This design was run with modified .lib files in place of the original ASAP7 PDK's. Gate delays, capacitances and power were changed (see the excerpt below), so these are not the results of the original ASAP7. The PDK's .lef, .gds and wire RC files are unchanged.

### config.mk
export PLATFORM = asap7
export DESIGN_NAME = rv32imc_3p_wb_arb_flat
export DESIGN_NICKNAME = d
export VERILOG_FILES = /design/src/rtl/rv32imc_3p_wb_arb_pkg.sv /design/src/rtl/rv32imc_3p_wb_arb_if.sv /design/src/rtl/rv32imc_3p_wb_arb_ld_ext.sv /design/src/rtl/rv32imc_3p_wb_arb.sv /design/src/flat_wrapper.sv
export SDC_FILE = /design/constraint.sdc
export NUM_CORES = 1
export LEC_CHECK = 0
export ABC_AREA = 0
export BUFFER_PORTS_ARGS = -buffer_cell BUFx3_ASAP7_75t_R
export CAP_MARGIN = 10
export CORE_MARGIN = 1
export CORE_UTILIZATION = 55
export CORNER = TC
export CTS_CLUSTER_DIAMETER = 40
export DETAILED_ROUTE_END_ITERATION = 10
export HOLD_SLACK_MARGIN = 5.0
export PLACE_DENSITY = 0.94
export SLEW_MARGIN = 20
export SYNTH_ARGS = -nofsm -noshare
export SYNTH_HDL_FRONTEND = slang
export SYNTH_SLANG_ARGS = --single-unit
export TC_NLDM_LIB_FILES = /design/modified/asap7sc7p5t_AO_RVT_TT_nldm_211120.lib /design/modified/asap7sc7p5t_INVBUF_RVT_TT_nldm_220122.lib /design/modified/asap7sc7p5t_OA_RVT_TT_nldm_211120.lib /design/modified/asap7sc7p5t_SIMPLE_RVT_TT_nldm_211120.lib /design/modified/asap7sc7p5t_SEQ_RVT_TT_nldm_220123.lib
### constraint.sdc
# times in ps, capacitances in fF
create_clock -name clk -period 360 [get_ports clk]
set_clock_uncertainty 10 [all_clocks]
set_input_delay 18 -clock clk [delete_from_list [all_inputs] [get_ports clk]]
set_output_delay 18 -clock clk [all_outputs]
set_load 2 [all_outputs]
### src/rtl/rv32imc_3p_wb_arb_pkg.sv
// ============================================================================
// rv32imc_3p_pkg : load funct3 encodings and write-back source select
// Rev 1.0
// ============================================================================
`default_nettype none

package rv32imc_3p_pkg;

  localparam logic [2:0] LB  = 3'b000;
  localparam logic [2:0] LH  = 3'b001;
  localparam logic [2:0] LW  = 3'b010;
  localparam logic [2:0] LBU = 3'b100;
  localparam logic [2:0] LHU = 3'b101;

  typedef enum logic [2:0] {
    SRC_NONE = 3'd0,
    SRC_LD   = 3'd1,
    SRC_HOLD = 3'd2,
    SRC_ALU  = 3'd3,
    SRC_MD   = 3'd4
  } src_e;

endpackage

`default_nettype wire

### src/rtl/rv32imc_3p_wb_arb_if.sv
// ============================================================================
// rv32imc_3p_wb_arb_if : result sources, load tracking and RF write port
// Rev 1.0
// ============================================================================
`default_nettype none

interface rv32imc_3p_wb_arb_if #(
  parameter int XLEN = 32,
  parameter int AW   = 5
);
  logic            alu_valid;
  logic [AW-1:0]   alu_rd;
  logic [XLEN-1:0] alu_dat;
  logic            ld_req_valid;
  logic [AW-1:0]   ld_rd;
  logic [2:0]      ld_funct3;
  logic [1:0]      ld_addr_lo;
  logic            ld_rsp_valid;
  logic [XLEN-1:0] ld_rsp_dat;
  logic            md_valid;
  logic [AW-1:0]   md_rd;
  logic [XLEN-1:0] md_dat;
  logic            md_ack;
  logic            c_rf_write;
  logic [AW-1:0]   rd_addr;
  logic [XLEN-1:0] rd_dati;
  logic            stall;
  logic            ld_busy;
  logic [AW-1:0]   ld_pend_rd;

  // Core side: drives the sources, consumes the RF port and interlocks.
  modport master (
    output alu_valid, alu_rd, alu_dat,
    output ld_req_valid, ld_rd, ld_funct3, ld_addr_lo, ld_rsp_valid, ld_rsp_dat,
    output md_valid, md_rd, md_dat,
    input  md_ack, c_rf_write, rd_addr, rd_dati, stall, ld_busy, ld_pend_rd
  );

  // Arbiter side.
  modport slave (
    input  alu_valid, alu_rd, alu_dat,
    input  ld_req_valid, ld_rd, ld_funct3, ld_addr_lo, ld_rsp_valid, ld_rsp_dat,
    input  md_valid, md_rd, md_dat,
    output md_ack, c_rf_write, rd_addr, rd_dati, stall, ld_busy, ld_pend_rd
  );
endinterface

`default_nettype wire

### src/rtl/rv32imc_3p_wb_arb_ld_ext.sv
// ============================================================================
// rv32imc_3p_ld_ext : byte/half extraction and sign/zero extension of a load
// Rev 1.0
// ============================================================================
`default_nettype none

module rv32imc_3p_ld_ext
  import rv32imc_3p_pkg::*;
#(
  parameter int XLEN = 32
) (
  input  wire logic [2:0]      funct3,
  input  wire logic [1:0]      addr_lo,
  input  wire logic [XLEN-1:0] word,
  output logic      [XLEN-1:0] dat
);

  logic [7:0]  byte_sel;
  logic [15:0] half_sel;

  always_comb begin
    byte_sel = word[7:0];
    case (addr_lo)
      2'd0:    byte_sel = word[7:0];
      2'd1:    byte_sel = word[15:8];
      2'd2:    byte_sel = word[23:16];
      default: byte_sel = word[31:24];
    endcase
    half_sel = addr_lo[1] ? word[31:16] : word[15:0];
  end

  // Anything that is not a byte/half form is written back as the full word.
  always_comb begin
    dat = word;
    case (funct3)
      LB:      dat = {{(XLEN-8){byte_sel[7]}}, byte_sel};
      LBU:     dat = {{(XLEN-8){1'b0}}, byte_sel};
      LH:      dat = {{(XLEN-16){half_sel[15]}}, half_sel};
      LHU:     dat = {{(XLEN-16){1'b0}}, half_sel};
      default: dat = word;
    endcase
  end

endmodule

`default_nettype wire

### src/rtl/rv32imc_3p_wb_arb.sv
// ============================================================================
// rv32imc_3p_wb_arb : merges load, ALU and mul/div results onto the RF port
// Rev 1.0
// ============================================================================
`default_nettype none

module rv32imc_3p_wb_arb
  import rv32imc_3p_pkg::*;
#(
  parameter int XLEN = 32,
  parameter int AW   = 5
) (
  input wire logic clk,
  input wire logic rst,
  rv32imc_3p_wb_arb_if.slave bus
);

  logic            ld_busy_q,    ld_busy_d;
  logic [AW-1:0]   ld_rd_q,      ld_rd_d;
  logic [2:0]      ld_f3_q,      ld_f3_d;
  logic [1:0]      ld_lo_q,      ld_lo_d;
  logic            hold_valid_q, hold_valid_d;
  logic [AW-1:0]   hold_rd_q,    hold_rd_d;
  logic [XLEN-1:0] hold_dat_q,   hold_dat_d;
  logic            stall_q,      stall_d;
  logic            rf_we_q,      rf_we_d;
  logic [AW-1:0]   rd_addr_q,    rd_addr_d;
  logic [XLEN-1:0] rd_dati_q,    rd_dati_d;

  logic            ld_done;
  logic [XLEN-1:0] ld_ext_dat;
  src_e            sel;
  logic [AW-1:0]   win_rd;
  logic [XLEN-1:0] win_dat;

  rv32imc_3p_ld_ext #(.XLEN(XLEN)) u_ld_ext (
    .funct3  (ld_f3_q),
    .addr_lo (ld_lo_q),
    .word    (bus.ld_rsp_dat),
    .dat     (ld_ext_dat)
  );

  // A response with nothing outstanding is noise and must not win.
  assign ld_done = bus.ld_rsp_valid && ld_busy_q;

  always_comb begin
    sel     = SRC_NONE;
    win_rd  = '0;
    win_dat = '0;
    if (ld_done) begin
      sel     = SRC_LD;
      win_rd  = ld_rd_q;
      win_dat = ld_ext_dat;
    end else if (hold_valid_q) begin
      sel     = SRC_HOLD;
      win_rd  = hold_rd_q;
      win_dat = hold_dat_q;
    end else if (bus.alu_valid) begin
      sel     = SRC_ALU;
      win_rd  = bus.alu_rd;
      win_dat = bus.alu_dat;
    end else if (bus.md_valid) begin
      sel     = SRC_MD;
      win_rd  = bus.md_rd;
      win_dat = bus.md_dat;
    end
  end

  always_comb begin
    ld_busy_d = ld_busy_q;
    ld_rd_d   = ld_rd_q;
    ld_f3_d   = ld_f3_q;
    ld_lo_d   = ld_lo_q;
    if (bus.ld_req_valid) begin
      ld_busy_d = 1'b1;
      ld_rd_d   = bus.ld_rd;
      ld_f3_d   = bus.ld_funct3;
      ld_lo_d   = bus.ld_addr_lo;
    end else if (ld_done) begin
      ld_busy_d = 1'b0;
    end
  end

  // Stall covers the cycle the hold drains plus one more, so the upstream
  // freeze lines up with its registered view of stall.
  always_comb begin
    hold_valid_d = hold_valid_q;
    hold_rd_d    = hold_rd_q;
    hold_dat_d   = hold_dat_q;
    if (sel == SRC_HOLD) begin
      hold_valid_d = 1'b0;
    end else if (bus.alu_valid && (sel != SRC_ALU) && !hold_valid_q) begin
      hold_valid_d = 1'b1;
      hold_rd_d    = bus.alu_rd;
      hold_dat_d   = bus.alu_dat;
    end
    stall_d = hold_valid_d | hold_valid_q;
  end

  always_comb begin
    rf_we_d   = (sel != SRC_NONE) && (win_rd != '0);
    rd_addr_d = rd_addr_q;
    rd_dati_d = rd_dati_q;
    if (sel != SRC_NONE) begin
      rd_addr_d = win_rd;
      rd_dati_d = win_dat;
    end
  end

  always_ff @(posedge clk or posedge rst) begin
    if (rst) begin
      ld_busy_q    <= 1'b0;
      ld_rd_q      <= '0;
      ld_f3_q      <= '0;
      ld_lo_q      <= '0;
      hold_valid_q <= 1'b0;
      hold_rd_q    <= '0;
      hold_dat_q   <= '0;
      stall_q      <= 1'b0;
      rf_we_q      <= 1'b0;
      rd_addr_q    <= '0;
      rd_dati_q    <= '0;
    end else begin
      ld_busy_q    <= ld_busy_d;
      ld_rd_q      <= ld_rd_d;
      ld_f3_q      <= ld_f3_d;
      ld_lo_q      <= ld_lo_d;
      hold_valid_q <= hold_valid_d;
      hold_rd_q    <= hold_rd_d;
      hold_dat_q   <= hold_dat_d;
      stall_q      <= stall_d;
      rf_we_q      <= rf_we_d;
      rd_addr_q    <= rd_addr_d;
      rd_dati_q    <= rd_dati_d;
    end
  end

  assign bus.md_ack     = (sel == SRC_MD);
  assign bus.c_rf_write = rf_we_q;
  assign bus.rd_addr    = rd_addr_q;
  assign bus.rd_dati    = rd_dati_q;
  assign bus.stall      = stall_q;
  assign bus.ld_busy    = ld_busy_q;
  assign bus.ld_pend_rd = ld_rd_q;

endmodule

`default_nettype wire

### src/flat_wrapper.sv
// flat-port wrapper written by rule: the top's interface ports become plain ports
module rv32imc_3p_wb_arb_flat import rv32imc_3p_pkg::*;
#(
  parameter int XLEN = 32,
  parameter int AW   = 5
)
  (clk, rst, bus_alu_valid, bus_alu_rd, bus_alu_dat, bus_ld_req_valid, bus_ld_rd, bus_ld_funct3, bus_ld_addr_lo, bus_ld_rsp_valid, bus_ld_rsp_dat, bus_md_valid, bus_md_rd, bus_md_dat, bus_md_ack, bus_c_rf_write, bus_rd_addr, bus_rd_dati, bus_stall, bus_ld_busy, bus_ld_pend_rd);
  rv32imc_3p_wb_arb_if #(.XLEN(XLEN), .AW(AW)) bus_i ();
  input wire logic clk;
  input wire logic rst;
  input wire logic [$bits(bus_i.alu_valid)-1:0] bus_alu_valid;
  input wire logic [$bits(bus_i.alu_rd)-1:0] bus_alu_rd;
  input wire logic [$bits(bus_i.alu_dat)-1:0] bus_alu_dat;
  input wire logic [$bits(bus_i.ld_req_valid)-1:0] bus_ld_req_valid;
  input wire logic [$bits(bus_i.ld_rd)-1:0] bus_ld_rd;
  input wire logic [$bits(bus_i.ld_funct3)-1:0] bus_ld_funct3;
  input wire logic [$bits(bus_i.ld_addr_lo)-1:0] bus_ld_addr_lo;
  input wire logic [$bits(bus_i.ld_rsp_valid)-1:0] bus_ld_rsp_valid;
  input wire logic [$bits(bus_i.ld_rsp_dat)-1:0] bus_ld_rsp_dat;
  input wire logic [$bits(bus_i.md_valid)-1:0] bus_md_valid;
  input wire logic [$bits(bus_i.md_rd)-1:0] bus_md_rd;
  input wire logic [$bits(bus_i.md_dat)-1:0] bus_md_dat;
  output wire logic [$bits(bus_i.md_ack)-1:0] bus_md_ack;
  output wire logic [$bits(bus_i.c_rf_write)-1:0] bus_c_rf_write;
  output wire logic [$bits(bus_i.rd_addr)-1:0] bus_rd_addr;
  output wire logic [$bits(bus_i.rd_dati)-1:0] bus_rd_dati;
  output wire logic [$bits(bus_i.stall)-1:0] bus_stall;
  output wire logic [$bits(bus_i.ld_busy)-1:0] bus_ld_busy;
  output wire logic [$bits(bus_i.ld_pend_rd)-1:0] bus_ld_pend_rd;
  assign bus_i.alu_valid = bus_alu_valid;
  assign bus_i.alu_rd = bus_alu_rd;
  assign bus_i.alu_dat = bus_alu_dat;
  assign bus_i.ld_req_valid = bus_ld_req_valid;
  assign bus_i.ld_rd = bus_ld_rd;
  assign bus_i.ld_funct3 = bus_ld_funct3;
  assign bus_i.ld_addr_lo = bus_ld_addr_lo;
  assign bus_i.ld_rsp_valid = bus_ld_rsp_valid;
  assign bus_i.ld_rsp_dat = bus_ld_rsp_dat;
  assign bus_i.md_valid = bus_md_valid;
  assign bus_i.md_rd = bus_md_rd;
  assign bus_i.md_dat = bus_md_dat;
  assign bus_md_ack = bus_i.md_ack;
  assign bus_c_rf_write = bus_i.c_rf_write;
  assign bus_rd_addr = bus_i.rd_addr;
  assign bus_rd_dati = bus_i.rd_dati;
  assign bus_stall = bus_i.stall;
  assign bus_ld_busy = bus_i.ld_busy;
  assign bus_ld_pend_rd = bus_i.ld_pend_rd;
  rv32imc_3p_wb_arb #(.XLEN(XLEN), .AW(AW)) u_core (.clk(clk), .rst(rst), .bus(bus_i));
endmodule
### asap7_excerpts/config.mk
# From asap7/config.mk (excerpt)
# A value set with ?= is a default, which the design's own settings replace.
export DONT_USE_CELLS          = *x1p*_ASAP7* *xp*_ASAP7*
export DONT_USE_CELLS          += SDF* ICG*
export IO_PLACER_H             ?= M4
export IO_PLACER_V             ?= M5
export MIN_ROUTING_LAYER       ?= M2
export MIN_CLK_ROUTING_LAYER   ?= M4
export MAX_ROUTING_LAYER       ?= M7
### asap7_excerpts/tech.lef
# From asap7/lef/asap7_tech_1x_201209.lef (excerpt)
LAYER M1
  TYPE ROUTING ;
  DIRECTION VERTICAL ;
  PITCH 0.036 ;
  WIDTH 0.018 ;
END M1
LAYER M2
  TYPE ROUTING ;
  DIRECTION HORIZONTAL ;
  WIDTH 0.018 ;
  PITCH 0.045 0.036 ;
END M2
LAYER M3
  TYPE ROUTING ;
  DIRECTION VERTICAL ;
  PITCH 0.036 ;
  WIDTH 0.018 ;
END M3
LAYER M4
  TYPE ROUTING ;
  DIRECTION HORIZONTAL ;
  PITCH 0.048 ;
  WIDTH 0.024 ;
END M4
LAYER M5
  TYPE ROUTING ;
  DIRECTION VERTICAL ;
  PITCH 0.048 ;
  WIDTH 0.024 ;
END M5
LAYER M6
  TYPE ROUTING ;
  DIRECTION HORIZONTAL ;
  PITCH 0.064 ;
  WIDTH 0.032 ;
END M6
LAYER M7
  TYPE ROUTING ;
  DIRECTION VERTICAL ;
  PITCH 0.064 ;
  WIDTH 0.032 ;
  TYPE ROUTING ;
  DIRECTION VERTICAL ;
END M7
# From asap7/lef/asap7sc7p5t_28_R_1x_220121a.lef (excerpt)
SITE asap7sc7p5t
  CLASS CORE ;
  SIZE 0.054 BY 0.270 ;
END asap7sc7p5t
### asap7_excerpts/setRC.tcl
# From asap7/setRC.tcl (excerpt)
# Resistance in kohm and capacitance in fF, per um of wire. Final timing uses extracted values instead.
set_layer_rc -layer M2 -resistance 4.62311E-02 -capacitance 1.84542E-01
set_layer_rc -layer M3 -resistance 3.63251E-02 -capacitance 1.53955E-01
set_layer_rc -layer M4 -resistance 2.03083E-02 -capacitance 1.89434E-01
set_layer_rc -layer M5 -resistance 1.93005E-02 -capacitance 1.71593E-01
set_layer_rc -layer M6 -resistance 1.18619E-02 -capacitance 1.76146E-01
set_layer_rc -layer M7 -resistance 1.25311E-02 -capacitance 1.47030E-01
set_wire_rc -signal -resistance 3.23151E-02 -capacitance 1.73323E-01
set_wire_rc -clock -resistance 5.13971E-02 -capacitance 1.44549E-01
### asap7_excerpts/modified/cells.lib
/* Modified .lib (not the original ASAP7 values) */
/* An excerpt, not the whole library; the values are the modified ones that the flow read. It holds,
   for a selection of cell families, the type with the most total area after synthesis (run 1). Some
   cells of the worst setup path after layout (run 1) are included. Delay tables are given for some
   arcs of that path, cut to the rows and columns near its slews and loads. Where several tables fit
   an arc's edges, the slowest sets its delay; tables that set no delay on this path are left out.
   Further tables are examples, with their first few index points only. Units and nominal
   conditions, the same in each file, are given once. Other cells, attributes and tables are
   omitted. */
/* /design/modified/asap7sc7p5t_AO_RVT_TT_nldm_211120.lib (modified) */
library (asap7sc7p5t_AO_RVT_TT_nldm_211120) {
  delay_model : table_lookup;
  capacitive_load_unit (1,ff);
  leakage_power_unit : "1pW";
  time_unit : "1ps";
  voltage_unit : "1V";
  nom_voltage : 0.7;
  lu_table_template (delay_template_7x7_x1) {
    variable_1 : input_net_transition;
    variable_2 : total_output_net_capacitance;
  }
  cell (AO221x1_ASAP7_75t_R) {
    area : 0.1458;
    leakage_power () {
      value : 63.8385;
    }
    pin (Y) {
      direction : output;
      function : "(A1 * A2) + (B1 * B2) + (C)";
      max_capacitance : 46.08;
      timing () {
        related_pin : "A1";
        timing_sense : positive_unate;
        timing_type : combinational;
        cell_rise (delay_template_7x7_x1) {
          index_1 ("5, 10");
          index_2 ("0.72, 1.44");
          values ( \
            "30.4575, 34.9839", \
            "32.1713, 36.6938" \
          );
        }
      }
    }
    pin (A1) {
      direction : input;
      capacitance : 0.363371;
    }
    pin (A2) {
      direction : input;
      capacitance : 0.336957;
    }
    pin (B1) {
      direction : input;
      capacitance : 0.398734;
    }
    pin (B2) {
      direction : input;
      capacitance : 0.373415;
    }
    pin (C) {
      direction : input;
      capacitance : 0.370877;
    }
  }
}
/* /design/modified/asap7sc7p5t_INVBUF_RVT_TT_nldm_220122.lib (modified) */
library (asap7sc7p5t_INVBUF_RVT_TT_nldm_211120) {
  lu_table_template (delay_template_7x7_x1) {
    variable_1 : input_net_transition;
    variable_2 : total_output_net_capacitance;
  }
  cell (BUFx2_ASAP7_75t_R) {
    area : 0.0729;
    leakage_power () {
      value : 103.684;
    }
    pin (Y) {
      direction : output;
      function : "A";
      max_capacitance : 92.16;
    }
    pin (A) {
      direction : input;
      capacitance : 0.464823;
    }
  }
  cell (BUFx6f_ASAP7_75t_R) {
    area : 0.1458;
    pin (Y) {
      direction : output;
      function : "A";
      max_capacitance : 184.32;
      timing () {
        related_pin : "A";
        timing_sense : positive_unate;
        timing_type : combinational;
        cell_fall (delay_template_7x7_x1) {
          index_1 ("5, 10, 20");
          index_2 ("46.08, 92.16, 184.32");
          values ( \
            "38.5051, 62.0361, 109.022", \
            "40.222, 63.7687, 110.747", \
            "43.4848, 66.986, 113.965" \
          );
        }
      }
    }
    pin (A) {
      direction : input;
      capacitance : 1.0465;
    }
  }
  cell (INVx1_ASAP7_75t_R) {
    area : 0.04374;
    leakage_power () {
      value : 35.8112;
    }
    pin (Y) {
      direction : output;
      function : "!A";
      max_capacitance : 46.08;
    }
    pin (A) {
      direction : input;
      capacitance : 0.545537;
    }
  }
  cell (INVx4_ASAP7_75t_R) {
    area : 0.08748;
    pin (Y) {
      direction : output;
      function : "!A";
      max_capacitance : 184.32;
      timing () {
        related_pin : "A";
        timing_sense : negative_unate;
        timing_type : combinational;
        cell_rise (delay_template_7x7_x1) {
          index_1 ("40, 80");
          index_2 ("2.88, 5.76");
          values ( \
            "16.4605, 22.2272", \
            "22.1462, 30.0496" \
          );
        }
      }
    }
    pin (A) {
      direction : input;
      capacitance : 2.05608;
    }
  }
}
/* /design/modified/asap7sc7p5t_OA_RVT_TT_nldm_211120.lib (modified) */
library (asap7sc7p5t_OA_RVT_TT_nldm_211120) {
  lu_table_template (delay_template_7x7_x1) {
    variable_1 : input_net_transition;
    variable_2 : total_output_net_capacitance;
  }
  power_lut_template (power_template_7x7_x1) {
    variable_1 : input_transition_time;
    variable_2 : total_output_net_capacitance;
  }
  cell (OA21x2_ASAP7_75t_R) {
    area : 0.10206;
    leakage_power () {
      value : 120.919;
    }
    pin (Y) {
      direction : output;
      function : "(A1 * B) + (A2 * B)";
      max_capacitance : 92.16;
      timing () {
        related_pin : "B";
        timing_sense : positive_unate;
        timing_type : combinational;
        when : "(A1 * !A2)";
        cell_rise (delay_template_7x7_x1) {
          index_1 ("20, 40, 80");
          index_2 ("1.44, 2.88, 5.76");
          values ( \
            "22.2045, 25.4342, 31.0498", \
            "25.7798, 29.0487, 34.7135", \
            "31.1456, 34.5035, 40.2318" \
          );
        }
      }
      internal_power () {
        related_pin : "B";
        when : "(!A1 * A2)";
        rise_power (power_template_7x7_x1) {
          index_1 ("5, 10, 20");
          index_2 ("1.44, 2.88");
          values ( \
            "0.199093, 0.208714", \
            "0.194849, 0.20418", \
            "0.190052, 0.194372" \
          );
        }
      }
    }
    pin (A1) {
      direction : input;
      capacitance : 0.54359;
    }
    pin (A2) {
      direction : input;
      capacitance : 0.573193;
    }
    pin (B) {
      direction : input;
      capacitance : 0.561201;
    }
  }
}
/* /design/modified/asap7sc7p5t_SIMPLE_RVT_TT_nldm_211120.lib (modified) */
library (asap7sc7p5t_SIMPLE_RVT_TT_nldm_211120) {
  lu_table_template (delay_template_7x7_x1) {
    variable_1 : input_net_transition;
    variable_2 : total_output_net_capacitance;
  }
  power_lut_template (power_template_7x7_x1) {
    variable_1 : input_transition_time;
    variable_2 : total_output_net_capacitance;
  }
  cell (AND4x1_ASAP7_75t_R) {
    area : 0.10206;
    leakage_power () {
      value : 48.8277;
    }
    pin (Y) {
      direction : output;
      function : "(A * B * C * D)";
      max_capacitance : 46.08;
      timing () {
        related_pin : "A";
        timing_sense : positive_unate;
        timing_type : combinational;
        cell_rise (delay_template_7x7_x1) {
          index_1 ("5, 10");
          index_2 ("0.72, 1.44");
          values ( \
            "36.7185, 42.4698", \
            "38.2923, 44.0927" \
          );
        }
      }
    }
    pin (A) {
      direction : input;
      capacitance : 0.517319;
    }
    pin (B) {
      direction : input;
      capacitance : 0.480693;
    }
    pin (C) {
      direction : input;
      capacitance : 0.477894;
    }
    pin (D) {
      direction : input;
      capacitance : 0.493968;
    }
  }
  cell (NAND2x1_ASAP7_75t_R) {
    area : 0.08748;
    leakage_power () {
      value : 54.7413;
    }
    pin (Y) {
      direction : output;
      function : "(!A) + (!B)";
      max_capacitance : 46.08;
      timing () {
        related_pin : "B";
        timing_sense : negative_unate;
        timing_type : combinational;
        cell_rise (delay_template_7x7_x1) {
          index_1 ("40, 80, 160, 320");
          index_2 ("0.72, 1.44");
          values ( \
            "17.5981, 22.2872", \
            "23.9112, 30.3895", \
            "33.1612, 41.8685", \
            "47.0464, 58.3791" \
          );
        }
      }
      internal_power () {
        related_pin : "B";
        rise_power (power_template_7x7_x1) {
          index_1 ("5, 10, 20");
          index_2 ("0.72, 1.44, 2.88");
          values ( \
            "0.312171, 0.324589, 0.334647", \
            "0.29989, 0.309619, 0.320873", \
            "0.287741, 0.295144, 0.306357" \
          );
        }
      }
    }
    pin (A) {
      direction : input;
      capacitance : 0.693128;
    }
    pin (B) {
      direction : input;
      capacitance : 0.693232;
    }
  }
  cell (NAND2x2_ASAP7_75t_R) {
    area : 0.1458;
    pin (Y) {
      direction : output;
      function : "(!A) + (!B)";
      max_capacitance : 92.16;
      timing () {
        related_pin : "A";
        timing_sense : negative_unate;
        timing_type : combinational;
        cell_fall (delay_template_7x7_x1) {
          index_1 ("20, 40, 80");
          index_2 ("1.44, 2.88");
          values ( \
            "10.4188, 12.904", \
            "12.9397, 16.0203", \
            "15.9001, 20.0968" \
          );
        }
      }
    }
    pin (A) {
      direction : input;
      capacitance : 1.34543;
    }
    pin (B) {
      direction : input;
      capacitance : 1.42766;
    }
  }
  cell (OR3x1_ASAP7_75t_R) {
    area : 0.08748;
    leakage_power () {
      value : 48.4054;
    }
    pin (Y) {
      direction : output;
      function : "(A) + (B) + (C)";
      max_capacitance : 46.08;
      timing () {
        related_pin : "C";
        timing_sense : positive_unate;
        timing_type : combinational;
        cell_fall (delay_template_7x7_x1) {
          index_1 ("20, 40, 80");
          index_2 ("0.72, 1.44");
          values ( \
            "30.2276, 33.7117", \
            "33.8049, 37.3233", \
            "38.9271, 42.5949" \
          );
        }
      }
    }
    pin (A) {
      direction : input;
      capacitance : 0.561934;
    }
    pin (B) {
      direction : input;
      capacitance : 0.525409;
    }
    pin (C) {
      direction : input;
      capacitance : 0.525681;
    }
  }
  cell (TIEHIx1_ASAP7_75t_R) {
    area : 0.04374;
    leakage_power () {
      value : 0.596246;
    }
    pin (H) {
      direction : output;
      function : "1";
    }
  }
}
/* /design/modified/asap7sc7p5t_SEQ_RVT_TT_nldm_220123.lib (modified) */
library (asap7sc7p5t_SEQ_RVT_TT_nldm_220123) {
  lu_table_template (delay_template_7x7) {
    variable_1 : input_net_transition;
    variable_2 : total_output_net_capacitance;
  }
  power_lut_template (passive_power_template_7x1) {
    variable_1 : input_transition_time;
  }
  cell (DFFASRHQNx1_ASAP7_75t_R) {
    area : 0.37908;
    leakage_power () {
      value : 144.278;
    }
    pin (QN) {
      direction : output;
      function : "IQN";
      max_capacitance : 46.08;
      timing () {
        related_pin : "CLK";
        timing_sense : non_unate;
        timing_type : rising_edge;
        cell_fall (delay_template_7x7) {
          index_1 ("10, 20, 40");
          index_2 ("1.44, 2.88, 5.76, 11.52");
          values ( \
            "61.6536, 71.0138, 84.8457, 107.114", \
            "65.1134, 74.4754, 88.3098, 110.58", \
            "70.9484, 80.3131, 94.1517, 116.437" \
          );
        }
      }
    }
    pin (CLK) {
      direction : input;
      capacitance : 0.351803;
      internal_power () {
        when : "(!D * !RESETN * !SETN * !QN)";
        rise_power (passive_power_template_7x1) {
          index_1 ("5, 10, 20");
          values ( \
            "0.277695, 0.274672, 0.269597" \
          );
        }
      }
    }
    pin (D) {
      direction : input;
      capacitance : 0.426876;
    }
    pin (RESETN) {
      direction : input;
      capacitance : 0.56224;
    }
    pin (SETN) {
      direction : input;
      capacitance : 0.820382;
    }
    ff (IQN,IQNN) {
      clear : "!SETN";
      clocked_on : "CLK";
      next_state : "!D";
      preset : "!RESETN";
    }
  }
}
Results with the modified .lib:
# ---- Use of the excerpt's cells after synthesis (run 1)
# lib_cell n total_area_um2
set synth_cell_usage {}
lappend synth_cell_usage {DFFASRHQNx1 88 33.359}
lappend synth_cell_usage {NAND2x1 120 10.498}
lappend synth_cell_usage {OA21x2 55 5.613}
lappend synth_cell_usage {AO221x1 31 4.520}
lappend synth_cell_usage {BUFx2 35 2.552}
lappend synth_cell_usage {INVx1 47 2.056}
lappend synth_cell_usage {OR3x1 8 0.700}
lappend synth_cell_usage {AND4x1 5 0.510}
lappend synth_cell_usage {BUFx6f 2 0.292}
lappend synth_cell_usage {NAND2x2 1 0.146}
lappend synth_cell_usage {INVx4 1 0.087}
lappend synth_cell_usage {TIEHIx1 1 0.044}
lappend synth_cell_usage {{types not in the excerpt (20)} 170 20.485}
lappend synth_cell_usage {total 564 80.861}

# ---- Slew, load and delay along the final worst setup path (run 1)
# Loads are pin plus wire capacitance. Wire resistance can move a delay away from a plain table lookup.
dict set report layout_launch {
  path_type {flip-flop to flip-flop}
  launch_clock_arrival_ps 58.7
}
# lib_cell pins edges wire_delay_in_ps input_slew_ps fanout load_fF cell_delay_ps t_out_ps
set layout_path_arcs {}
lappend layout_path_arcs {DFFASRHQNx1 CLK->QN rise->fall 0.0 23.3 2 3.47 78.1 136.8}
lappend layout_path_arcs {INVx4 A->Y fall->rise 0.3 44.2 5 3.78 18.9 156.0}
lappend layout_path_arcs {NAND2x2 A->Y rise->fall 0.2 21.8 2 1.16 10.1 166.3}
lappend layout_path_arcs {BUFx3 A->Y fall->fall 0.1 9.2 18 14.69 30.7 197.1}
lappend layout_path_arcs {OR3x1 C->Y fall->fall 2.7 38.1 1 1.13 35.4 235.3}
lappend layout_path_arcs {BUFx6f A->Y fall->fall 0.1 15.5 74 59.80 32.7 268.1}
lappend layout_path_arcs {NAND2x1 B->Y fall->rise 28.6 113.4 1 0.82 28.7 325.5}
lappend layout_path_arcs {OA21x2 B->Y rise->rise 0.1 30.8 1 1.03 23.2 348.7}
lappend layout_path_arcs {BUFx2 A->Y rise->rise 0.1 12.0 1 0.49 16.2 365.1}
dict set report layout_capture {
  arrival_ps 365.1
  required_time_ps 391.9
  path_slack_ps 26.8
}

Results with the modified .lib:
==> results of run 1 <==
## synth_stat cells
cell type    count
BUFx3            7
BUFx2           35
AO221x1         31
AOI21x1         29
BUFx4f           1
AND4x1           5
DFFASRHQNx1     88
AND2x2           3
OR3x1            8
INVx4            1
INVx1           47
AO21x1          28
BUFx12f          2
OAI21x1         17
AND3x1           3
AO22x1           2
BUFx6f           2
OA222x2          1
OA211x2         12
AOI211x1         1
OAI22x1          9
AO32x1           8
OR4x1            2
OA22x2           3
OA21x2          55
NAND2x1        120
INVx3            1
AOI221x1        20
TIEHIx1          1
NAND2x2          1
AOI22x1          7
INVx2           14
## state kept, by name, indices dropped and copies added, names as in the netlist
| name | count |
|---|---|
| u_core.bus.rd_dati | 32 |
| u_core.hold_dat_q | 32 |
| u_core.bus.ld_pend_rd | 5 |
| u_core.bus.rd_addr | 5 |
| u_core.hold_rd_q | 5 |
| u_core.ld_f3_q | 3 |
| u_core.ld_lo_q | 2 |
| u_core.bus.c_rf_write | 1 |
| u_core.bus.ld_busy | 1 |
| u_core.bus.stall | 1 |
| u_core.hold_valid_q | 1 |
## final timing paths
check	slack, ps	depth (start not counted)	end	from
setup reg to reg	27	8	u_core.hold_dat_q[25]$_DFFE_PP0P_	u_core.bus.ld_busy$_DFFE_PP0P_
hold / removal	5	4	u_core.hold_dat_q[15]$_DFFE_PP0P_	rst
setup / recovery	27	8	u_core.hold_dat_q[25]$_DFFE_PP0P_	u_core.bus.ld_busy$_DFFE_PP0P_
hold reg to reg	46	1	u_core.bus.rd_dati[8]$_DFFE_PP0P_	u_core.bus.rd_dati[8]$_DFFE_PP0P_
min in group clk	5	5	u_core.bus.rd_dati[12]$_DFFE_PP0P_	bus_ld_rsp_dat[12]
max in group asynchronous	215	5	u_core.bus.rd_dati[26]$_DFFE_PP0P_	rst
## power by group through the flow
stage | clock (mW) | sequential (mW) | combinational, mW
4_1_cts | 0.177 | 0.356 | 0.402
5_1_grt | 0.188 | 0.360 | 0.446
6_report | 0.181 | 0.359 | 0.433
2_1_floorplan | 0 | 0.359 | 0.233
3_3_place_gp | 0 | 0.362 | 0.327
3_5_place_dp | 0 | 0.364 | 0.332
## worst reg2reg max path: stages (launching register included)
cell and delay, ps:
DFFASRHQNx1 78, INVx4 19, NAND2x2 10, BUFx3 31
OR3x1 38, BUFx6f 33, NAND2x1 57, OA21x2 23
BUFx2 16
## what timing repair did
action,in CTS,in global routing
setup buffers,0,0
resized for setup,0,0
endpoints found under the hold margin,123,67
hold buffers,180,57
## cell families (layout without fill, tap and decap cells)
group	count (synthesis)	in the layout	share of synthesized area
flip-flops	88	88	0.413
AND/OR/NAND/NOR	142	142	0.156
other	1	88	0.000541
buffers and inverters	110	501	0.0882
AO/OA/AOI/OAI	223	223	0.343
## metal layers
layer | share of wire | global-route usage | up-vias | routed length (um)
M1 | - | - | 2845 | -
M2 | 0.27 | 0.307 | 4255 | 690
M3 | 0.52 | 0.309 | 889 | 1330
M4 | 0.16 | 0.0415 | 140 | 412
M5 | 0.051 | 0.0494 | 0 | 131
M6 | 0 | 0 | 0 | 0
M7 | 0 | 0 | - | 0
## area by class of cell
cell class              count  share of cell area
tie cells                  88              0.0325
well taps                  88              0.0216
inverters                  63              0.0258
clock inverters             6             0.00467
clock buffers              10             0.00947
repair buffers            422               0.284
multi-input cells         365               0.340
flip-flops and latches     88               0.281
## through the flow
step / setup WS [ps] / cells / power, mW / util
floorplan: 82.1 / 651 / 0.592 / -
global placement: 55.4 / 877 / 0.689 / 0.693
detailed placement: 43.6 / 877 / 0.695 / 0.693
CTS: 44.9 / 1073 / 0.936 / 0.796
global route: 21.9 / 1130 / 0.994 / 0.825
finish: 26.8 / 1130 / 0.973 / 0.825
==> summary.txt, run 1 <==
Yosys
  • Synth Instances: 564
  • Avg Inst Size Synth: 0.143 um2
  • Cell taking the most area after synthesis: DFFASRHQNx1
  • Largest cells by area after synthesis: DFFASRHQNx1, NAND2x1, OA21x2, AO221x1, AOI221x1
  • Sequential element share of the synthesized area: 0.413
  • Yosys reg bits: 88
  • Yosys warnings: 1
  • Synth unique cells: 32
  • Synthesized cell area: 80.9 um2
  • Top cell type's share of synthesized area: 0.413

Setup path
  • Max incr delay on CP: 78 ps
  • Worst EP arrival: 365 ps
  • WP buf/inv: 4
  • Critical path, cell by cell: INVx4 -> NAND2x2 -> BUFx3 -> OR3x1 -> BUFx6f -> NAND2x1 -> OA21x2 -> BUFx2
  • Crit Path Class: flip-flop to flip-flop
  • Worst Path Max Fanout: 74
  • WP data required: 392 ps
  • CP endpoint kind: flip-flop
  • Largest delay share family, worst path: buffers and inverters
  • Highest-delay cell along the critical path: DFFASRHQNx1
  • Startpoint class of the critical path: flip-flop

Global routing
  • First-pass GRT wire length: 3660 um
  • Vias in the first global route: 7360
  • GRT Util Overall: 0.145
  • Largest net degree at the start of global routing: 75
  • Congestion Overflow GR: 0

Layout
  • Post-route design area: 119 um2
  • Reg area: 33.4 um2
  • Area taken by multi-input logic gates: 40.3 um2
  • Most common cell after layout, fill and taps aside: BUFx2
  • Share of layout cells above drive strength 1: 0.510
  • Fillers: 494
  • Final nets: 1159
  • Area Overhead vs Synth: 46.6%
  • Most frequent cells in the layout: BUFx2, BUFx3, NAND2x1, DFFASRHQNx1, TIEHIx1
  • Antenna diodes: 0

STA
  • Final setup fails: 0
  • Worst-margin pin slew: 179 ps
  • Setup_tns: 0 ps
  • Final worst path period share: 0.926
  • Rel. slew slack: 0.439
  • Final Critical Period: 333 ps
  • Hold_ws: 4.66 ps
  • F_max: 3000 MHz
  • Final slew viol count: 0
  • RSZ-0062 raised after global routing: no
  • Final Hold Fails: 0

Floorplan
  • Initial Util: 0.563
  • I/O pin count: 168
  • Site Rows: 44
  • Die Width: 14.1 um
  • Total Die Area: 200 um2
  • Core ar.: 144 um2
  • Chip height: 14.1 um

CTS
  • TritonCTS Buffers: 9
  • Root buf cell: BUFx4
  • H-Tree Depth: 3
  • Clk slew on worst S/H paths: 23 ps
  • TritonCTS clock tree: built
  • Clock Sinks: 88
  • Skew-Pair Late Insertion Delay: 59 ps
  • Clk buf depth: 2

Power and ir drop
  • Sequential power share: 0.369
  • Share of power burned in the clock network: 0.186
  • Switching share of total power: 0.291
  • P_int: 690 uW
  • Power density cells: 8210 nW/um2
  • Sw power: 283 uW
  • Leakage power: 55.2 nW
  • Combinational power share: 0.445
  • VDD IR max: 3.10 mV

Drt
  • Routed via count: 8129
  • Drt first pass iters: 4
  • Post-route ant nets: 0
  • DRT iter0 DRCs: 337
  • Drc violations: 0
  • Wire per inst: 2.27 um
  • Post-Route WL: 2560 um
  • Routed vias/inst: 7.19

Placed design
  • Global placer's final weighted congestion: 0.614
  • Area after DPL: 99.6 um2
  • Port Buffer Count: 167
  • Hpwl dp: 1550 um

Min path
  • Hold WC Path Type: input pin to async pin

Run status
  • Run status: finished clean

Flow run
  • Maxcap violations: 0
(Power assumes the default switching activity.)
==> inputs of run 2 (changes only) <==
--- a/config.mk
+++ b/config.mk
@@ -18,5 +18,7 @@
 export SLEW_MARGIN = 20
 export SYNTH_ARGS = -nofsm -noshare
 export SYNTH_HDL_FRONTEND = slang
+export SYNTH_HIERARCHICAL = 1
+export SYNTH_MINIMUM_KEEP_SIZE = 0
 export SYNTH_SLANG_ARGS = --single-unit
 export TC_NLDM_LIB_FILES = /design/modified/asap7sc7p5t_AO_RVT_TT_nldm_211120.lib /design/modified/asap7sc7p5t_INVBUF_RVT_TT_nldm_220122.lib /design/modified/asap7sc7p5t_OA_RVT_TT_nldm_211120.lib /design/modified/asap7sc7p5t_SIMPLE_RVT_TT_nldm_211120.lib /design/modified/asap7sc7p5t_SEQ_RVT_TT_nldm_220123.lib
Results with the modified .lib:
==> summary.txt, run 2 <==
Drt
  • Post-Route WL: 2420 um (was 2560 um)
  • Post-route ant nets: 0 (unchanged)
  • Drc violations: 0 (unchanged)
  • Drt first pass iters: 6 (was 4)
  • DRT iter0 DRCs: 414 (was 337)
  • Routed via count: 7896 (was 8129)
  • Wire per inst: 2.33 um (was 2.27 um)
  • Routed vias/inst: 7.59 (was 7.19)

Layout
  • Post-layout util: 0.756 (was 0.825)
  • Final nets: 1067 (was 1159)
  • Share of layout cells above drive strength 1: 0.512 (was 0.510)
  • Most common cell after layout, fill and taps aside: BUFx3 (was BUFx2)
  • Antenna diodes: 0 (unchanged)
  • Area Overhead vs Synth: 34.3% (was 46.6%)
  • Most frequent cells in the layout: BUFx3, BUFx2, AO221x1 (was BUFx2, BUFx3, NAND2x1, DFFASRHQNx1, TIEHIx1)

Yosys
  • Cell taking the most area after synthesis: DFFASRHQNx1 (unchanged)
  • Avg Inst Size Synth: 0.143 um2 (about the same)
  • Largest cells by area after synthesis: DFFASRHQNx1, AO221x1, OA21x2, NAND2x1, AOI21x1 (was DFFASRHQNx1, NAND2x1, OA21x2, AO221x1, AOI221x1)
  • Yosys warnings: 34 (was 1)
  • FFs w/ async S/R, synth: 1.00 (unchanged)
  • Sequential element share of the synthesized area: 0.395 (was 0.413)
  • Synth Instances: 592 (was 564)
  • Synth top cells by count: AO221x1, DFFASRHQNx1, OA21x2 (was NAND2x1, DFFASRHQNx1, OA21x2)
  • Most common cell in the netlist: AO221x1 (was NAND2x1)
  • Top cell type's share of synthesized area: 0.395 (was 0.413)
  • Yosys reg bits: 88 (unchanged)
  • Synth unique cells: 28 (was 32)
  • Synthesized cell area: 84.5 um2 (was 80.9 um2)
  • Top_reg_cell synth: DFFASRHQNx1 (unchanged)

STA
  • F_max: 2910 MHz (was 3000 MHz)
  • Final setup fails: 0 (unchanged)
  • RSZ-0062 raised after global routing: no (unchanged)
  • Final slew viol count: 0 (unchanged)
  • Final worst path period share: 0.955 (was 0.926)
  • Final Critical Period: 344 ps (was 333 ps)
  • Rel. slew slack: 0.404 (was 0.439)
  • Worst-margin pin slew: 191 ps (was 179 ps)
  • Setup_tns: 0 ps (unchanged)
  • Final Hold Fails: 0 (unchanged)

Setup path
  • Highest-delay cell along the critical path: DFFASRHQNx1 (unchanged)
  • FF-to-FF path depth: 7 (was 8)
  • Stages on worst setup path: 7 (was 8)
  • Startpoint class of the critical path: flip-flop (unchanged)
  • WP buf/inv: 1 (was 4)
  • Worst Setup EP: u_core/bus.rd_dati[28]$_DFFE_PP0P_ (was u_core.hold_dat_q[25]$_DFFE_PP0P_)
  • Critical path, cell by cell: INVx1 -> NAND2x1 -> OA211x2 -> OA211x2 -> AO221x1 -> AO221x1 -> OA21x2 (was INVx4 -> NAND2x2 -> BUFx3 -> OR3x1 -> BUFx6f -> NAND2x1 -> OA21x2 -> BUFx2)
  • Worst Path Max Fanout: 23 (was 74)
  • Largest delay share family, worst path: compound AO/OA/AOI/OAI gates (was buffers and inverters)
  • Max incr delay on CP: 67 ps (was 78 ps)
  • WP data required: 406 ps (was 392 ps)
  • Reg2reg end: u_core/bus.rd_dati[28]$_DFFE_PP0P_ (was u_core.hold_dat_q[25]$_DFFE_PP0P_)
  • R2r setup slk: 16 ps (was 27 ps)
  • CP startpoint: u_core/ld_lo_q[1]$_DFFE_PP0P_ (was u_core.bus.ld_busy$_DFFE_PP0P_)
  • CP endpoint kind: flip-flop (unchanged)
  • R2R Path Start: u_core/ld_lo_q[1]$_DFFE_PP0P_ (was u_core.bus.ld_busy$_DFFE_PP0P_)
  • Crit Path Class: flip-flop to flip-flop (unchanged)
  • Worst EP arrival: 390 ps (was 365 ps)

CTS
  • Clk slew on worst S/H paths: 23 ps (about the same)
  • Root buf cell: BUFx4 (unchanged)
  • Skew-Pair Late Insertion Delay: 59 ps (about the same)
  • TritonCTS clock tree: built (unchanged)
  • Postcts setup bufs: 0 (unchanged)
  • TritonCTS Buffers: 9 (unchanged)
  • H-Tree Depth: 3 (unchanged)
  • Clk buf depth: 2 (unchanged)
  • Clock Sinks: 88 (unchanged)

Global routing
  • GRT Util Overall: 0.141 (was 0.145)
  • Congestion Overflow GR: 0 (unchanged)
  • First-pass GRT wire length: 3770 um (was 3660 um)
  • Vias in the first global route: 7358 (was 7360)
  • Largest net degree at the start of global routing: 89 (was 75)

Floorplan
  • Die Width: 14.4 um (was 14.1 um)
  • Core ar.: 150 um2 (was 144 um2)
  • Chip height: 14.4 um (was 14.1 um)
  • Total Die Area: 207 um2 (was 200 um2)
  • Site Rows: 45 (was 44)
  • I/O pin count: 168 (unchanged)
  • Initial Util: 0.563 (about the same)

Flow run
  • Maxcap violations: 0 (unchanged)

Run status
  • Run status: finished clean (unchanged)

Power and ir drop
  • Leakage power: 51.6 nW (was 55.2 nW)
  • VDD IR max: 2.76 mV (was 3.10 mV)
  • Power density cells: 8510 nW/um2 (was 8210 nW/um2)

Placed design
  • Global placer's final weighted congestion: 0.604 (was 0.614)
  • Port Buffer Count: 167 (unchanged)
  • Hpwl dp: 1610 um (was 1550 um)

Min path
  • Hold WC Path Type: input pin to async pin (unchanged)
## run 2: changes by cell type in the layout (fill, tap and decap cells not counted), moves of 12 or more
cell	before	now
OAI21x1	17	5
AOI221x1	20	0
AO221x1	31	100
NAND2x1	120	59
AO21x1	28	14
BUFx2	237	153
OA21x2	55	88
INVx2	16	4
## run 2: logic make-up (layout without fill, tap and decap cells)
logic type | count (synthesis) | in the layout | synth area share
other | 1 | 88 | 0.000517
and+or+nand+nor | 86 | 86 | 0.0942
DFF | 88 | 88 | 0.395
AOI/OAI and AO/OA | 272 | 272 | 0.394
buffers and inverters | 145 | 416 | 0.117
## run 2: worst register-to-register path, delay by kind of cell (launching register included)
| kind | cells | stage delay (ps) |
|---|---|---|
| flip-flops | 1 | 67 |
| buffers and inverters | 1 | 37 |
| AO/OA/AOI/OAI | 5 | 197 |
| AND/OR/NAND/NOR | 1 | 31 |
## run 2: worst min-delay path by stage
stage,depth (start not counted),slack [ps],end
2_1_floorplan,1,3,u_core/bus.ld_busy$_DFFE_PP0P_
3_3_place_gp,2,23,u_core/bus.ld_busy$_DFFE_PP0P_
3_5_place_dp,2,23,u_core/bus.ld_busy$_DFFE_PP0P_
4_1_cts,5,5,u_core/bus.rd_addr[2]$_DFFE_PP0P_
5_1_grt,4,5,u_core/bus.rd_dati[1]$_DFFE_PP0P_
6_report,6,6,u_core/bus.rd_addr[2]$_DFFE_PP0P_
## run 2: what timing repair did
| action | 4_1_cts | 5_1_grt |
|---|---|---|
| gates resized for setup | 0 | 1 |
| endpoints found under the hold margin | 141 | 15 |
| setup endpoints to repair | 0 | 4 |
| hold buffers | 150 | 3 |
## run 2: per-stage QoR
stage | instances | power [mW] | worst slack [ps] | hold WS (ps) | cell area [um2]
detailed placement | 871 | 0.727 | 13.1 | 22.9 | 100
CTS | 1037 | 0.958 | 8.36 | 5.02 | 113
finish | 1040 | 0.967 | 16.1 | 5.98 | 114
floorplan | 679 | 0.642 | 30.7 | 3.25 | 88.4
global placement | 871 | 0.721 | 21.2 | 22.9 | 100
global route | 1040 | 0.991 | 4.21 | 5.26 | 114
## run 2: cell type report
| class | instances | area, um2 |
|---|---|---|
| multi-input cells | 358 | 41.3 |
| inverters | 61 | 2.78 |
| repair buffers | 339 | 27.7 |
| flip-flops and latches | 88 | 33.4 |
| clock buffers | 10 | 1.12 |
| tie cells | 88 | 3.85 |
| well taps | 90 | 2.62 |
| fillers | 642 | 36.7 |
| clock inverters | 6 | 0.758 |
## run 2: layer usage
| layer | routed length, um | up-vias | track usage | part of all wire |
|---|---|---|---|---|
| M1 | - | 2771 | - | - |
| M2 | 685 | 4052 | 0.298 | 0.28 |
| M3 | 1210 | 938 | 0.292 | 0.50 |
| M4 | 400 | 135 | 0.0455 | 0.17 |
| M5 | 125 | 0 | 0.0547 | 0.052 |
| M6 | 0 | 0 | 0 | 0 |
| M7 | 0 | - | 0 | 0 |
## run 2: power breakdown
part | internal, mW | switching (mW) | total [mW]
sequential | 0.326 | 0.0269 | 0.353
clock | 0.0869 | 0.0927 | 0.180
combinational | 0.288 | 0.146 | 0.435
total | 0.701 | 0.266 | 0.967
==> inputs of run 3 (changes only) <==
--- a/config.mk
+++ b/config.mk
@@ -5,16 +5,17 @@
 export SDC_FILE = /design/constraint.sdc
 export NUM_CORES = 1
 export LEC_CHECK = 0
-export ABC_AREA = 0
+export ABC_AREA = 1
 export BUFFER_PORTS_ARGS = -buffer_cell BUFx3_ASAP7_75t_R
 export CAP_MARGIN = 10
 export CORE_MARGIN = 1
-export CORE_UTILIZATION = 55
+export CORE_UTILIZATION = 57
 export CORNER = TC
+export CTS_BUF_LIST = BUFx4_ASAP7_75t_R BUFx8_ASAP7_75t_R
 export CTS_CLUSTER_DIAMETER = 40
 export DETAILED_ROUTE_END_ITERATION = 10
 export HOLD_SLACK_MARGIN = 5.0
-export PLACE_DENSITY = 0.94
+export PLACE_DENSITY = 0.95
 export SLEW_MARGIN = 20
 export SYNTH_ARGS = -nofsm -noshare
 export SYNTH_HDL_FRONTEND = slang
Results with the modified .lib:
==> summary.txt, run 3 <==
Setup path
  • Reg2reg end: u_core/bus.rd_dati[6]$_DFFE_PP0P_ (was u_core/bus.rd_dati[28]$_DFFE_PP0P_)
  • FF-to-FF path depth: 11 (was 7)
  • Cell mode on critical path: OAI21x1
  • Startpoint class of the critical path: flip-flop (unchanged)
  • Worst Path Max Fanout: 27 (was 23)
  • CP endpoint kind: flip-flop (unchanged)
  • Largest delay share family, worst path: buffers and inverters (was compound AO/OA/AOI/OAI gates)
  • Crit Path Class: flip-flop to flip-flop (unchanged)
  • WP data required: 407 ps (was 406 ps)
  • Stages on worst setup path: 11 (was 7)
  • Max incr delay on CP: 71 ps (was 67 ps)
  • Worst EP arrival: 388 ps (was 390 ps)
  • WP buf/inv: 5 (was 1)
  • R2r setup slk: 19 ps (was 16 ps)
  • Highest-delay cell along the critical path: DFFASRHQNx1 (unchanged)
  • R2R Path Start: u_core/ld_lo_q[1]$_DFFE_PP0P_ (unchanged)
  • Critical path, cell by cell: INVx2 -> BUFx3 -> NOR2x1 -> OAI21x1 -> INVx1 -> OAI21x1 -> NAND2x1 -> BUFx2 -> OAI21x1 -> OAI21x1 -> BUFx2 (was INVx1 -> NAND2x1 -> OA211x2 -> OA211x2 -> AO221x1 -> AO221x1 -> OA21x2)

Min path
  • Hold WC Path Type: input pin to flip-flop (was input pin to async pin)
  • Hold EP: u_core/bus.rd_dati[21]$_DFFE_PP0P_
  • Worst hold path cell count: 6
  • Hold path start: bus_md_dat[21]

Yosys
  • Synth unique cells: 26 (was 28)
  • Synthesized cell area: 97.3 um2 (was 84.5 um2)
  • Synth top cells by count: NAND2x1, OAI21x1, DFFASRHQNx1, INVx1, NOR2x1 (was AO221x1, DFFASRHQNx1, OA21x2)
  • Sequential element share of the synthesized area: 0.343 (was 0.395)
  • Top cell type's share of synthesized area: 0.343 (was 0.395)
  • Yosys warnings: 34 (unchanged)
  • FFs w/ async S/R, synth: 1.00 (unchanged)
  • Cell taking the most area after synthesis: DFFASRHQNx1 (unchanged)
  • Synth Instances: 754 (was 592)
  • Top_reg_cell synth: DFFASRHQNx1 (unchanged)
  • Largest cells by area after synthesis: DFFASRHQNx1, OAI21x1, NAND2x1, AOI22x1, NOR2x1 (was DFFASRHQNx1, AO221x1, OA21x2, NAND2x1, AOI21x1)
  • Avg Inst Size Synth: 0.129 um2 (was 0.143 um2)
  • Yosys reg bits: 88 (unchanged)
  • Most common cell in the netlist: NAND2x1 (was AO221x1)

Drt
  • Post-route ant nets: 0 (unchanged)
  • Routed vias/inst: 6.72 (was 7.59)
  • Drc violations: 0 (unchanged)
  • Post-Route WL: 2740 um (was 2420 um)
  • Wire per inst: 2.06 um (was 2.33 um)
  • DRT iter0 DRCs: 184 (was 414)
  • Routed via count: 8939 (was 7896)
  • Drt first pass iters: 4 (was 6)

CTS
  • H-Tree Depth: 3 (unchanged)
  • Root buf cell: BUFx4 (unchanged)
  • Skew-Pair Late Insertion Delay: 59 ps (about the same)
  • Postcts setup bufs: 0 (unchanged)
  • CTS resizes: 0 (unchanged)
  • Clock Sinks: 88 (unchanged)
  • TritonCTS Buffers: 9 (unchanged)
  • Post-CTS Hold Buffers: 218 (was 150)
  • Clk slew on worst S/H paths: 24 ps (was 23 ps)
  • TritonCTS clock tree: built (unchanged)
  • Clk buf depth: 2 (unchanged)

Layout
  • Most common cell after layout, fill and taps aside: BUFx2 (was BUFx3)
  • Area Overhead vs Synth: 38.5% (was 34.3%)
  • Fillers: 660 (was 642)
  • Post-layout util: 0.799 (was 0.756)
  • Final nets: 1353 (was 1067)
  • Most frequent cells in the layout: BUFx2, BUFx3, NAND2x1, OAI21x1 (was BUFx3, BUFx2, AO221x1)
  • Share of layout cells above drive strength 1: 0.407 (was 0.512)
  • Post-route design area: 135 um2 (was 114 um2)
  • Antenna diodes: 0 (unchanged)

Placed design
  • Global placer's final weighted congestion: 0.598 (was 0.604)
  • Area after DPL: 115 um2 (was 100 um2)
  • Hpwl dp: 1710 um (was 1610 um)
  • Port Buffer Count: 167 (unchanged)

Floorplan
  • Total Die Area: 227 um2 (was 207 um2)
  • Core ar.: 169 um2 (was 150 um2)
  • Initial Util: 0.577 (was 0.563)
  • Chip height: 15.1 um (was 14.4 um)
  • I/O pin count: 168 (unchanged)
  • Site Rows: 48 (was 45)
  • Die Width: 15.1 um (was 14.4 um)

Global routing
  • Vias in the first global route: 8431 (was 7358)
  • Largest net degree at the start of global routing: 41 (was 89)
  • GRT Util Overall: 0.141 (about the same)
  • Congestion Overflow GR: 0 (unchanged)
  • First-pass GRT wire length: 4110 um (was 3770 um)

STA
  • Final setup fails: 0 (unchanged)
  • Final slew viol count: 0 (unchanged)
  • Setup_tns: 0 ps (unchanged)
  • Final Hold Fails: 0 (unchanged)
  • RSZ-0062 raised after global routing: no (unchanged)
  • Rel. slew slack: 0.578 (was 0.404)
  • Final worst path period share: 0.948 (was 0.955)
  • F_max: 2930 MHz (was 2910 MHz)
  • Worst-margin pin slew: 135 ps (was 191 ps)
  • Final Critical Period: 341 ps (was 344 ps)
  • Hold_ws: 4.59 ps (was 5.98 ps)

Power and ir drop
  • Leakage power: 63.9 nW (was 51.6 nW)
  • VDD IR max: 2.95 mV (was 2.76 mV)
  • Power density cells: 7780 nW/um2 (was 8510 nW/um2)

Run status
  • Run status: finished clean (unchanged)

Flow run
  • Maxcap violations: 0 (unchanged)
-- run 3: cell types whose count changed after synthesis, moves of 7 or more --
cell     delta
OAI21x1   +128
AO221x1   -100
NAND2x1    +96
NOR2x1     +65
OA21x2     -56
AOI22x1    +40
INVx1      +31
BUFx3      -16
OA211x2    -15
BUFx2      -14
AO22x1     -11
AO21x1      +9
AND2x2      -7
-- run 3: power breakdown --
part	internal [mW]	switching [mW]
clock network	0.0952	0.0853
registers	0.322	0.0273
logic	0.295	0.223
total	0.712	0.336
-- run 3: worst max path at each step --
stage / to / slack (ps) / startpoint
2_1_floorplan: u_core/bus.rd_dati[16]$_DFFE_PP0P_ / 80 / u_core/ld_f3_q[1]$_DFFE_PP0P_
3_3_place_gp: u_core/bus.rd_dati[0]$_DFFE_PP0P_ / 50 / u_core/ld_lo_q[1]$_DFFE_PP0P_
3_5_place_dp: u_core/bus.rd_dati[0]$_DFFE_PP0P_ / 45 / u_core/ld_lo_q[1]$_DFFE_PP0P_
4_1_cts: u_core/bus.rd_dati[6]$_DFFE_PP0P_ / 30 / u_core/ld_lo_q[1]$_DFFE_PP0P_
5_1_grt: u_core/bus.rd_dati[0]$_DFFE_PP0P_ / 13 / u_core/ld_lo_q[1]$_DFFE_PP0P_
6_report: u_core/bus.rd_dati[6]$_DFFE_PP0P_ / 19 / u_core/ld_lo_q[1]$_DFFE_PP0P_
-- run 3: worst register-to-register path: stages, from the launching register on --
cell         delay [ps]
DFFASRHQNx1          71
INVx2                51
BUFx3                63
NOR2x1               37
OAI21x1              15
INVx1                13
OAI21x1              12
NAND2x1              10
BUFx2                19
OAI21x1              12
OAI21x1              10
BUFx2                19
-- run 3: cell families (layout without fill, tap and decap cells) --
group / count (synthesis) / after routing / synth area share
and+or+nand+nor: 240 / 240 / 0.226
AOI/OAI and AO/OA: 273 / 273 / 0.329
DFF: 88 / 88 / 0.343
other: 1 / 88 / 0.000450
buffers and inverters: 152 / 546 / 0.101
-- run 3: metal layers --
| layer | global-route usage | wire, um | part of all wire |
|---|---|---|---|
| M3 | 0.306 | 1450 | 0.53 |
| M5 | 0.0562 | 145 | 0.053 |
| M7 | 0 | 0 | 0 |
| M6 | 0 | 0 | 0 |
| M4 | 0.0372 | 331 | 0.12 |
| M2 | 0.289 | 814 | 0.30 |
-- run 3: cell type report --
cell class | count | area (um2) | area share
Timing Repair Buffer | 432 | 34.4 | 0.255
Clock buffer | 12 | 1.37 | 0.0102
Clock inverter | 3 | 0.190 | 0.00141
Tie cell | 88 | 3.85 | 0.0286
Sequential cell | 88 | 33.4 | 0.248
Multi-Input combinational cell | 513 | 54.0 | 0.401
Inverter | 99 | 4.69 | 0.0349
Tap cell | 96 | 2.80 | 0.0208
-- run 3: stage by stage --
step	worst slack [ps]	instances	power [mW]
2_1_floorplan	79.6	841	0.663
3_3_place_gp	50.1	1070	0.764
3_5_place_dp	44.8	1070	0.769
4_1_cts	30.4	1303	1.02
5_1_grt	12.9	1331	1.07
6_report	18.7	1331	1.05
